**config.mk**
```make
export PLATFORM = ihp-sg13g2
export DESIGN_NAME = ysyx_22040386_lsu
export DESIGN_NICKNAME = d
export VERILOG_FILES = /design/src/rtl/ysyx_22040386_lsu_pkg.sv /design/src/rtl/ysyx_22040386_lsu_align.sv /design/src/rtl/ysyx_22040386_lsu.sv
export SDC_FILE = /design/constraint.sdc
export NUM_CORES = 1
export LEC_CHECK = 0
export BUFFER_PORTS_ARGS = -buffer_cell sg13g2_buf_2
export CAP_MARGIN = 20
export CORE_MARGIN = 20
export CORE_UTILIZATION = 45
export DETAILED_ROUTE_END_ITERATION = 7
export PLACE_DENSITY = 0.7
export SETUP_SLACK_MARGIN = 0.05
export SLEW_MARGIN = 20
export SYNTH_ARGS = -nofsm -noshare
export SYNTH_HDL_FRONTEND = slang
export SYNTH_SLANG_ARGS = --single-unit
```
**constraint.sdc**
```tcl
create_clock -name clk -period 5.6 [get_ports clk]
set_input_delay 0.84 -clock clk [delete_from_list [all_inputs] [get_ports clk]]
set_output_delay 0.84 -clock clk [all_outputs]
set_load 0.1 [all_outputs]
```
**src/rtl/ysyx_22040386_lsu_pkg.sv**
```systemverilog
// Shared definitions for the LSU: access-size encodings, FSM states and default lane geometry.
package ysyx_22040386_lsu_pkg;

    localparam int DEF_DATA_W = 64;
    localparam int LANES      = DEF_DATA_W / 8;
    localparam int OFF_W      = $clog2(LANES);

    localparam logic [1:0] SZ_B = 2'd0;
    localparam logic [1:0] SZ_H = 2'd1;
    localparam logic [1:0] SZ_W = 2'd2;
    localparam logic [1:0] SZ_D = 2'd3;

    typedef enum logic [2:0] {
        S_IDLE,
        S_REQ,
        S_RESP,
        S_DONE,
        S_REQ2,
        S_RESP2
    } lsu_state_e;

endpackage

```
**src/rtl/ysyx_22040386_lsu_align.sv**
```systemverilog
// Combinational lane alignment: byte mask and write-data shift for stores,
// right shift plus sign/zero extension for loads. RW is 2*DATA_W when two-beat accesses exist.
module ysyx_22040386_lsu_align
    import ysyx_22040386_lsu_pkg::*;
#(
    parameter int DATA_W = DEF_DATA_W,
    parameter int RW     = DATA_W
) (
    input  logic [2:0]                  size,
    input  logic [$clog2(DATA_W/8)-1:0] offset,
    input  logic [DATA_W-1:0]           wdata,
    input  logic [RW-1:0]               rdata,
    output logic [RW/8-1:0]             wmask,
    output logic [RW-1:0]               wdata_sh,
    output logic [DATA_W-1:0]           rdata_ext
);

    localparam int MW = RW / 8;

    logic [MW-1:0]            base_mask;
    logic [RW-1:0]            rd_sh;
    logic [DATA_W-1:0]        rd_lo;
    logic [DATA_W-1:0]        rd_top;
    logic signed [DATA_W-1:0] rd_sext;
    int unsigned              nbits;
    int unsigned              pad;

    always_comb begin
        case (size[1:0])
            SZ_B:    base_mask = MW'(8'h01);
            SZ_H:    base_mask = MW'(8'h03);
            SZ_W:    base_mask = MW'(8'h0f);
            default: base_mask = MW'(8'hff);
        endcase
    end

    assign wmask    = base_mask << offset;
    assign wdata_sh = RW'(wdata) << {offset, 3'b000};
    assign rd_sh    = rdata >> {offset, 3'b000};
    assign rd_lo    = rd_sh[DATA_W-1:0];

    // Move the field to the top, then shift back down arithmetically or logically.
    always_comb begin
        nbits     = 32'd8 << size[1:0];
        pad       = 0;
        rd_top    = rd_lo;
        rd_sext   = rd_lo;
        rdata_ext = rd_lo;
        if (nbits < DATA_W) begin
            pad       = DATA_W - nbits;
            rd_top    = rd_lo << pad;
            rd_sext   = $signed(rd_top) >>> pad;
            rdata_ext = size[2] ? (rd_top >> pad) : rd_sext;
        end
    end

endmodule

```
**src/rtl/ysyx_22040386_lsu.sv**
```systemverilog
// Load/store unit with one outstanding access, handshaked memory port and per-access timeout.
// Define YSYX_22040386_LSU_MISALIGN_EN to split lane-crossing accesses into two beats.
module ysyx_22040386_lsu
    import ysyx_22040386_lsu_pkg::*;
#(
    parameter int DATA_W  = DEF_DATA_W,
    parameter int ADDR_W  = 64,
    parameter int TIMEOUT = 256
) (
    input  logic                  clk,
    input  logic                  rst,
    input  logic                  req_valid,
    output logic                  req_ready,
    input  logic                  req_wen,
    input  logic [2:0]            req_size,
    input  logic [ADDR_W-1:0]     req_addr,
    input  logic [DATA_W-1:0]     req_wdata,
    output logic                  resp_valid,
    output logic [DATA_W-1:0]     resp_rdata,
    output logic                  resp_err,
    output logic                  mem_req_valid,
    input  logic                  mem_req_ready,
    output logic                  mem_req_wen,
    output logic [ADDR_W-1:0]     mem_req_addr,
    output logic [DATA_W-1:0]     mem_req_wdata,
    output logic [DATA_W/8-1:0]   mem_req_wmask,
    input  logic                  mem_rsp_valid,
    input  logic [DATA_W-1:0]     mem_rsp_rdata,
    input  logic                  mem_rsp_err
);

    localparam int BYTES = DATA_W / 8;
    localparam int OFFW  = $clog2(BYTES);
    localparam int TW    = (TIMEOUT > 1) ? $clog2(TIMEOUT) : 1;
    localparam logic [TW-1:0] TLOAD = TW'((TIMEOUT > 0) ? TIMEOUT - 1 : 0);
`ifdef YSYX_22040386_LSU_MISALIGN_EN
    localparam int RW = 2 * DATA_W;
`else
    localparam int RW = DATA_W;
`endif
    localparam int MW = RW / 8;

    lsu_state_e        state, state_d;
    logic              wen_q;
    logic [2:0]        size_q;
    logic [ADDR_W-1:0] addr_q;
    logic [DATA_W-1:0] wdata_q;
    logic [DATA_W-1:0] rdata_q;
    logic              err_q;
    logic [TW-1:0]     cnt;
    logic [MW-1:0]     wmask_w;
    logic [RW-1:0]     wdata_w;
    logic [RW-1:0]     rd_in;
    logic [DATA_W-1:0] rext;
    logic [ADDR_W-1:0] base_addr;
    logic [2:0]        amask;
    logic              illegal;
    logic              bad;
    logic              tmo;
`ifdef YSYX_22040386_LSU_MISALIGN_EN
    logic              cross;
    logic              cross_q;
    logic [DATA_W-1:0] raw_lo;
`endif

    always_comb begin
        case (req_size[1:0])
            SZ_B:    amask = 3'b000;
            SZ_H:    amask = 3'b001;
            SZ_W:    amask = 3'b011;
            default: amask = 3'b111;
        endcase
        illegal = (DATA_W == 32) && (req_size[1:0] == SZ_D);
    end

`ifdef YSYX_22040386_LSU_MISALIGN_EN
    assign cross = (int'(req_addr[OFFW-1:0]) + (1 << req_size[1:0])) > BYTES;
    assign bad   = illegal;
    assign rd_in = (state == S_RESP2) ? {mem_rsp_rdata, raw_lo} : {{DATA_W{1'b0}}, mem_rsp_rdata};
    assign mem_req_addr  = (state == S_REQ2) ? base_addr + ADDR_W'(BYTES) : base_addr;
    assign mem_req_wdata = (state == S_REQ2) ? wdata_w[RW-1:DATA_W] : wdata_w[DATA_W-1:0];
    assign mem_req_wmask = !wen_q ? '0 :
                           (state == S_REQ2) ? wmask_w[MW-1:BYTES] : wmask_w[BYTES-1:0];
`else
    assign bad   = (|(req_addr[2:0] & amask)) | illegal;
    assign rd_in = mem_rsp_rdata;
    assign mem_req_addr  = base_addr;
    assign mem_req_wdata = wdata_w;
    assign mem_req_wmask = wen_q ? wmask_w : '0;
`endif

    assign base_addr   = {addr_q[ADDR_W-1:OFFW], {OFFW{1'b0}}};
    assign mem_req_wen = wen_q;
    assign tmo         = (TIMEOUT != 0) && (cnt == '0);
    assign resp_rdata  = resp_valid ? rdata_q : '0;
    assign resp_err    = resp_valid & err_q;

    ysyx_22040386_lsu_align #(.DATA_W(DATA_W), .RW(RW)) u_align (
        .size      (size_q),
        .offset    (addr_q[OFFW-1:0]),
        .wdata     (wdata_q),
        .rdata     (rd_in),
        .wmask     (wmask_w),
        .wdata_sh  (wdata_w),
        .rdata_ext (rext)
    );

    always_ff @(posedge clk or posedge rst) begin
        if (rst) state <= S_IDLE;
        else     state <= state_d;
    end

    always_comb begin
        state_d       = state;
        req_ready     = 1'b0;
        mem_req_valid = 1'b0;
        resp_valid    = 1'b0;
        case (state)
            S_IDLE: begin
                req_ready = 1'b1;
                if (req_valid) state_d = bad ? S_DONE : S_REQ;
            end
            S_REQ, S_REQ2: begin
                mem_req_valid = 1'b1;
                if (mem_req_ready)  state_d = (state == S_REQ) ? S_RESP : S_RESP2;
                else if (tmo)       state_d = S_DONE;
            end
            S_RESP: begin
                if (mem_rsp_valid) begin
                    state_d = S_DONE;
`ifdef YSYX_22040386_LSU_MISALIGN_EN
                    if (cross_q && !mem_rsp_err) state_d = S_REQ2;
`endif
                end else if (tmo) begin
                    state_d = S_DONE;
                end
            end
            S_RESP2: if (mem_rsp_valid || tmo) state_d = S_DONE;
            S_DONE: begin
                resp_valid = 1'b1;
                state_d    = S_IDLE;
            end
            default: state_d = S_IDLE;
        endcase
    end

    // Down-counter loaded per beat; reaching zero while still waiting is a timeout.
    always_ff @(posedge clk or posedge rst) begin
        if (rst) begin
            wen_q   <= 1'b0;
            size_q  <= '0;
            addr_q  <= '0;
            wdata_q <= '0;
            rdata_q <= '0;
            err_q   <= 1'b0;
            cnt     <= '0;
`ifdef YSYX_22040386_LSU_MISALIGN_EN
            cross_q <= 1'b0;
            raw_lo  <= '0;
`endif
        end else begin
            case (state)
                S_IDLE: begin
                    cnt <= '0;
                    if (req_valid) begin
                        wen_q   <= req_wen;
                        size_q  <= req_size;
                        addr_q  <= req_addr;
                        wdata_q <= req_wdata;
                        rdata_q <= '0;
                        err_q   <= bad;
                        cnt     <= TLOAD;
`ifdef YSYX_22040386_LSU_MISALIGN_EN
                        cross_q <= cross;
`endif
                    end
                end
                S_REQ, S_REQ2: begin
                    if (cnt != '0) cnt <= cnt - 1'b1;
                    if (!mem_req_ready && tmo) err_q <= 1'b1;
                end
                S_RESP, S_RESP2: begin
                    if (cnt != '0) cnt <= cnt - 1'b1;
                    if (mem_rsp_valid) begin
                        if (mem_rsp_err) begin
                            err_q   <= 1'b1;
                            rdata_q <= '0;
                        end
`ifdef YSYX_22040386_LSU_MISALIGN_EN
                        else if (state == S_RESP && cross_q) begin
                            raw_lo <= mem_rsp_rdata;
                            cnt    <= TLOAD;
                        end
`endif
                        else if (!wen_q) begin
                            rdata_q <= rext;
                        end
                    end else if (tmo) begin
                        err_q <= 1'b1;
                    end
                end
                default: ;
            endcase
        end
    end

endmodule
```
==> metrics.txt, run 1 <==
run status complete, no violations; chip height 274 um; vias 12898; DIE AREA 74900 um2; IO buf count 403; setup tns final 0 ns; worst rel slew slack 81.6%; Clock transition at path regs 0.03 ns; Total Routing Usage GR 11.9%; Sequential Power Share 31.5%; Pins Over Slew Limit 0; Least-Margin Pin Slew 0.461 ns; fin crit period 2.99 ns; number of synthesized register bits 208; Power Density 355 nW/um2; DRC Markers 0; Synth-to-Final Area Change 19.5%; fill count 3009; Final setup viols 0; Internal 5.44 mW; power share of the combinational group 56.8%; Clock Skew 0.0102 ns; gp weighted congestion 0.636; post-synthesis sequential area ratio between 40% and 50%; Sw Share 47.8%; CP Data Arrival Time 2.15 ns; drt via density 6.80; Synth Cell Area 24600 um2; GRT Residual Overflow 0; switching pwr roughly 5 mW; number of global-route vias before repair 12959; core box area 53800 um2; Leak 1710 nW; period utilization 53.3%; std cell rows 61; Avg Inst Size Synth 16.7 um2; VDD IR max 6.11 mV; ant diodes 0; Worst setup EP type primary output; initial antenna violation count 0; largest area contributor in the netlist dfrbpq_1; DP HPWL 58500 um; nets 2099; Initial Util between 40% and 50%; Avg WL per Cell 37.1 um; Clock Sinks approximately 210; max-fanout violation count 0; CP required 4.76 ns; Synth area leaders dfrbpq_1 41%, mux2_1 18%, buf_1 4.8%, mux4_1 4.0%, and2_1 3.5%; post-CTS sizing 0; commonest non-fill, non-tap cell in the layout buf_2; critical path type flop to primary output; DRT Wirelength 70400 um; most frequent cells in the layout 403 x buf_2, 244 x mux2_1, 208 x dfrbpq_1; TritonRoute pass-1 iters 5; TritonCTS buffer count 31; Yosys warnings 1; Taps Inserted 0; Post-CTS Setup Repair Bufs 0; I/O pins 407; htree depth 2; pin count of the biggest net entering global routing 9; design area 29400 um2; Clk network pwr share 11.7%; # hold bufs at CTS 0; Max-Cap Viols 0; first-pass GRT wire length 102000 um; Fmax 0.335 GHz; share of cells above drive strength 1 23.2%; Detail Route Antenna Nets 0; root cell of the clock tree buf_8; CTS tree done; RSZ-0062 raised after global routing false; Netlist cell types 32; initial DRC count 1035; Startpoint Class flop; Min-Delay Path Class flop to flop; Die Span X 274 um; final hold viol count 0; worst-path maximum fanout 8; placed cell areas 28000 um2; clock latency on the worst-skew pair 0.31 ns; post-synth top area share 41.5%; CTS Buffer Depth 3; Post-Synthesis Cells 1469
state kept, by name, summed over array words and instances (netlist names):
signal / flops
err_q: 1
addr_q: 64
cnt: 8
state: 3
mem_req_wen: 1
rdata_q: 64
size_q: 3
wdata_q: 64
path summary, 6_finish.rpt:
check,startpoint,end,slack [ns],depth (start not counted)
min in group asynchronous,rst,wdata_q[39],1.01,3
setup / recovery,addr_q[1],mem_req_wdata[48],2.61,9
setup reg to reg,addr_q[0],rdata_q[13],3.20,12
hold reg to reg,rdata_q[24],rdata_q[24],0.29,2
max in group asynchronous,rst,rdata_q[17],3.56,7
hold / removal,rdata_q[24],rdata_q[24],0.29,2
critical path: stages (launching register included):
cell      delay [ns]
dfrbpq_1        0.26
buf_1           0.21
buf_1           0.23
buf_1           0.21
buf_1           0.24
mux2_1          0.17
nand2b_1        0.08
nand3_1         0.10
o21ai_1         0.09
buf_2           0.26
final cells by class:
class	count	area, um2	area share [%]
Sequential cell	208	10200	34.7
Timing Repair Buffer	605	5120	17.4
Tie cell	3	21.8	0.0742
Inverter	29	163	0.556
Clock buffer	33	1390	4.73
Multi-Input combinational cell	1019	12500	42.5
power by group through the flow:
stage | Clock [mW] | Sequential [mW] | Combinational, mW
after floorplan | 0 | 3.11 | 4.78
after global placement | 0 | 3.28 | 5.80
after detailed placement | 0 | 3.29 | 5.86
after CTS | 1.23 | 3.28 | 5.88
after global routing | 1.29 | 3.34 | 6.20
final | 1.22 | 3.28 | 5.92
routing by layer:
layer	track usage, %	wire length [um]	share of wire, %
Metal2	29.5	34900	49
Metal3	18.5	31200	44
Metal4	0.621	4260	6.1
Metal5	0.0635	120	0.17
through the flow:
step                cells  power (mW)  hold slack [ns]  utilization, %  setup slack, ns
global route         1897        10.8            0.301            54.6             2.48
CTS                  1897        10.4            0.288            54.6             2.65
detailed placement   1864        9.15            0.281            52.0             2.79
global placement     1864        9.08            0.281            52.0             2.90
floorplan            1471        7.89            0.261               -             1.03
finish               1897        10.4            0.294            54.6             2.61
synth_stat cells (all sizes together):
cell / instances
buf: 212
or3: 3
nor2b: 13
or4: 5
and2: 96
xnor2: 1
o21ai: 93
a21oi: 85
tielo: 1
nor3: 27
mux2: 244
a22oi: 67
nand3: 59
nand2: 115
and4: 1
nand3b: 4
nand4: 1
nor4: 4
nand2b: 14
a221oi: 51
a21o: 27
nor2: 70
mux4: 26
or2: 13
dfrbpq: 208
inv: 29
logic make-up after synthesis:
family                 count (synthesis)  share of synthesized area (%)
AND/OR/NAND/NOR                      425                           14.7
AO/OA/AOI/OAI                        323                           13.9
multiplexers                         270                           22.1
buffers and inverters                241                           7.73
flip-flops                           208                           41.5
XOR/XNOR                               1                         0.0591
other                                  1                         0.0295
Power figures use the tool's default switching activity.
==> inputs of run 2 (changes only) <==
ABC_AREA = 1   (was not set)
PLACE_DENSITY = 0.74   (was 0.7)
clock period = 2.6 ns   (was 5.6 ns; I/O delays follow)
==> run 2 against run 1 <==
Setup slack lost 2.3 ns. Final cell count grew 10%. Clock-buffer cell count is the same. Utilization grew 1.2 points. Critical path type unchanged. Critical endpoint is now mem_req_wdata[55]. Largest cell class unchanged. Largest power group unchanged. Highest routed layer unchanged.
==> metrics.txt, run 2 <==
run status complete, no violations; vias 12742; most frequent cells in the layout 407 x buf_2, 357 x nand2_1, 208 x dfrbpq_1; nets 2292; # hold bufs at CTS 0; Leak 1560 nW; final hold viol count 0; GR peak layer Metal2; std cell rows 59; Reg2Reg Setup Slack 0.71 ns; number of global-route vias before repair 12739; worst-path maximum fanout 8; ys flop type dfrbpq_1; core box area 50300 um2; Die Span X 266 um; Yosys warnings 1; Synth Cell Area 23000 um2; first-pass GRT wire length 94900 um; largest area contributor in the netlist dfrbpq_1; RR Startpoint addr_q[0]; worst path bufs/invs 5; CP required 2.21 ns; Setup crit end mem_req_wdata[55]; Pins Over Slew Limit 0; pin count of the biggest net entering global routing 9; IO buf count approximately 400; DIE AREA 70900 um2; TritonRoute pass-1 iters 7; chip height 266 um; drt via density 6.10; Initial Util a little under half; gp weighted congestion around 0.65; number of synthesized register bits 208; GRT Residual Overflow 0; DRT Wirelength about 66000 um; fill count ~2800; share of cells above drive strength 1 22.2%; fin util 55.7%; post-synthesis sequential area ratio 44.3%; most frequent CP cell buf_1; commonest non-fill, non-tap cell in the layout buf_2; htree depth 2; Post-CTS Setup Repair Bufs 0; CP Data Arrival Time 1.91 ns; R2R depth 10; post-synth top area share roughly 44%; Taps Inserted 0; delay-heaviest family, CP buffers and inverters; Synth area leaders dfrbpq_1 44%, nand2_1 11%, mux2_1 9.4%, o21ai_1 6.7%, buf_1 4.4%; Least-Margin Pin Slew around 0.29 ns; Largest regs addr_q: 64 flops, rdata_q: 64 flops, wdata_q: 64 flops; Synth-to-Final Area Change 21.8%; Reg-to-Reg End rdata_q[9]; Post-synth top cells 357 x nand2_1, 208 x dfrbpq_1, 170 x o21ai_1, 138 x buf_1, 131 x nor2_1; Power Density about 760 nW/um2; I/O pins 407; VDD IR max ~20 mV; clock latency on the worst-skew pair 0.31 ns; Slowest-stage cell, CP dfrbpq_1; critical path type flop to primary output; Clock transition at path regs 0.03 ns; CTS Buffer Depth 3; DRC Markers 0; CTS tree done; TritonCTS buffer count 31; Min-Delay Path Class input port to flop; root cell of the clock tree buf_8; CP peak stage delay 0.24 ns; Avg WL per Cell roughly 32 um; ant diodes 0; Clock Skew 0.0146 ns; Metal3 usage ~20%; Fmax 0.435 GHz; Final setup viols 0; Worst setup EP type primary output; Netlist cell types 31; count leader, synth nand2_1; max-fanout violation count 0; Metal4 Use GR 0.209%; CP startpoint addr_q[0]; setup tns final 0 ns; Avg Inst Size Synth around 14 um2; Post-Synthesis Cells about 1600; DP HPWL 56200 um; Detail Route Antenna Nets 0; Max-Cap Viols 0; post-CTS sizing 0; Startpoint Class flop; Clock Sinks between 200 and 250; worst rel slew slack 88.4%; RSZ-0062 raised after global routing false; initial DRC count 821; Metal2 usage 27.8%; initial antenna violation count 0; fin crit period around 2.3 ns; period utilization around nine tenths; Total Routing Usage GR 11.8%; WP depth 11; crit-path cells buf_1 -> buf_1 -> buf_1 -> buf_1 -> nor2_1 -> a21oi_1 -> nand2_1 -> o21ai_1 -> nor2_1 -> a21oi_1 -> buf_2
[run 2: cell type report]
type                            instances  area, um2  area share (%)
Multi-Input combinational cell       1149      10800            38.5
Sequential cell                       208      10200            36.3
Timing Repair Buffer                  600       5090            18.2
Clock buffer                           33       1390            4.95
Inverter                               97        548            1.95
Tie cell                                3       21.8          0.0776
[run 2: through the flow]
stage	setup slack [ns]	instance area, um2	hold WS (ns)	power (mW)	std cells
finish	0.299	28000	0.264	21.4	2090
global route	0.181	28000	0.240	22.3	2090
CTS	0.318	28000	0.247	21.3	2090
detailed placement	0.650	26700	0.282	18.7	2057
global placement	0.702	26700	0.282	18.6	2057
floorplan	0.214	23000	0.266	16.1	1634
[run 2: routing by layer]
layer / up-vias / routed length [um]
Metal1: 6362 / -
Metal2: 5874 / 31200
Metal3: 494 / 31300
Metal4: 12 / 3450
Metal5: - / 59
[run 2: kinds of logic (layout without fill, tap and decap cells)]
kind of cell	Yosys count	after routing	share of synthesized area, %
other	1	3	0.0315
XOR/XNOR	1	1	0.0630
flip-flops	208	208	44.3
AO/OA/AOI/OAI	323	323	13.3
multiplexers	119	119	9.38
buffers and inverters	274	730	8.80
AND/OR/NAND/NOR	706	706	24.2
[run 2: worst reg2reg max path: stages, from the launching register on]
cell	delay [ns]
dfrbpq_1	0.22
inv_2	0.11
buf_1	0.16
buf_1	0.19
buf_1	0.22
buf_1	0.19
o21ai_1	0.13
o21ai_1	0.17
a22oi_1	0.17
a21o_1	0.16
o21ai_1	0.04
[run 2: report_power, final]
| group | switching (mW) | internal, mW |
|---|---|---|
| logic | 8.98 | 2.99 |
| registers | 0.576 | 6.21 |
| clock network | 0.931 | 1.70 |
| total | 10.5 | 10.9 |
[run 2: how the worst min path moves through the flow]
| stage | slack [ns] | depth (start not counted) | endpoint | start |
|---|---|---|---|---|
| 2_1_floorplan | 0.27 | 2 | rdata_q[23] | rdata_q[23] |
| 3_3_place_gp | 0.28 | 2 | rdata_q[34] | rdata_q[34] |
| 3_5_place_dp | 0.28 | 2 | rdata_q[62] | rdata_q[62] |
| 4_1_cts | 0.25 | 3 | wdata_q[1] | req_wdata[1] |
| 5_1_grt | 0.24 | 3 | wdata_q[2] | req_wdata[2] |
| 6_report | 0.26 | 3 | wdata_q[2] | req_wdata[2] |
==> inputs of run 3 (changes only) <==
PLACE_DENSITY = not set   (was 0.74)
PLACE_DENSITY_LB_ADDON = 0.1   (was not set)
==> run 3 against run 2 <==
Clock power hardly changed. Largest cell class unchanged. Hold slack better by 0.0019 ns. Wire length is 0.42% lower. Sequential share of layout area hardly changed. Clock skew is 0.0039 ns lower. Final cell count is 0.14% lower.
==> metrics.txt, run 3 (synthesis gave the netlist of run 2 again) <==
run status complete, no violations; Total Routing Usage GR 11.7%; ant diodes 0; RSZ-0062 raised after global routing false; R2R depth 15; chip height 266 um; TritonRoute pass-1 iters 5; number of global-route vias before repair 12752; Startpoint Class flop; Internal around 11 mW; post-CTS sizing 0; period utilization between 80% and 90%; worst-path maximum fanout 8; Sequential Power Share 31.8%; TritonCTS buffer count 31; worst rel slew slack between 80% and 90%; DIE AREA 70900 um2; Leak 1540 nW; # hold bufs at CTS 0; CTS Buffer Depth 3; switching pwr 10.5 mW; Hold Path End mem_req_wen; RR Startpoint addr_q[0]; Reg-to-Reg End rdata_q[57]; critical path type flop to primary output; CP startpoint addr_q[0]; Final setup viols 0; DRT Wirelength 65700 um; DRC Markers 0; Clock transition at path regs 0.03 ns; power share of the combinational group 55.9%; Post-CTS Setup Repair Bufs 0; Initial Util 45.8%; vias roughly 13000; fin cells approximately 2100; root cell of the clock tree buf_8; Max-Cap Viols 0; Hold Path Depth 3; CP required 2.21 ns; drt via density approximately 6.0; final hold viol count 0; max-fanout violation count 0; pin count of the biggest net entering global routing 9; Reg2Reg Setup Slack between 0.6 and 0.7 ns; hold_sp req_wen; Fmax approximately 0.44 GHz; Taps Inserted 0; Pins Over Slew Limit 0; commonest non-fill, non-tap cell in the layout buf_2; fin crit period 2.29 ns; htree depth 2; WL Metal2 about 33000 um; pre-CTS setup slack 0.637 ns; Clock Sinks 208; Largest regs addr_q: 64 flops, rdata_q: 64 flops, wdata_q: 64 flops; routed wl Metal4 2300 um; Die Span X between 200 and 300 um; Avg WL per Cell ~31 um; CTS tree done; most frequent cells in the layout 405 x buf_2, 357 x nand2_1, 208 x dfrbpq_1; Worst setup EP type primary output; initial antenna violation count 0; dpl cells approximately 2000; GRT Residual Overflow 0; core box area 50300 um2; Min-Delay Path Class input port to flop; final hold slack around 0.27 ns; DP HPWL 55300 um; first-pass GRT wire length 94100 um; clock latency on the worst-skew pair 0.30 ns; Clk network pwr share 12.2%; I/O pins 407; VDD IR max 64.0 mV; initial DRC count about 770; std cell rows 59; fin worst setup slack 0.308 ns; Least-Margin Pin Slew 0.331 ns; gp weighted congestion 0.622; Metal3 WL between 30000 and 40000 um; nets 2289; Clock Skew 0.0107 ns; Power Density 763 nW/um2; IO buf count 403; CP Data Arrival Time ~1.9 ns; setup tns final 0 ns; Sw Share 49.0%; share of cells above drive strength 1 22.1%; fin util a little under three fifths; Synth-to-Final Area Change 21.7%; Detail Route Antenna Nets 0
run 3: layer usage:
layer   up-vias  track usage [%]  part of all wire, %
Metal5        -                0                    0
Metal4        0            0.301                  3.5
Metal3      343             19.3                   46
Metal2     5802             28.1                   50
Metal1     6367                -                    -
run 3: area by class of cell:
cell class,instances,area (um2)
clock buffers,33,1390
fillers,2926,22300
inverters,97,548
multi-input cells,1149,10800
flip-flops and latches,208,10200
tie cells,3,21.8
repair buffers,597,5070
run 3: how the worst max path moves through the flow:
stage	end	depth (start not counted)	slack [ns]
6_report	mem_req_wdata[62]	11	0.31
5_1_grt	mem_req_wdata[62]	11	0.10
4_1_cts	mem_req_wdata[62]	11	0.29
3_5_place_dp	mem_req_wdata[62]	11	0.64
3_3_place_gp	mem_req_wdata[61]	11	0.68
2_1_floorplan	addr_q[0]	1	0.21
run 3: critical path, stage by stage, from the launching register on:
cell      delay (ns)
dfrbpq_1        0.22
buf_1           0.18
buf_1           0.21
buf_1           0.21
buf_1           0.19
nor2_1          0.07
a21oi_1         0.07
nand2_1         0.05
o21ai_1         0.05
nand2_1         0.06
o21ai_1         0.05
buf_2           0.24
run 3: power by group through the flow:
stage	logic, mW	clock network [mW]	registers (mW)
2_1_floorplan	9.50	0	6.60
3_3_place_gp	11.8	0	6.83
3_5_place_dp	11.9	0	6.82
4_1_cts	11.9	2.64	6.81
5_1_grt	12.6	2.75	6.91
6_report	12.0	2.62	6.80
run 3: stage by stage:
step	cell area, um2	total power [mW]
after global placement	26600	18.7
final	28000	21.4
after global routing	28000	22.3
after floorplan	23000	16.1
after CTS	28000	21.4
after detailed placement	26600	18.7
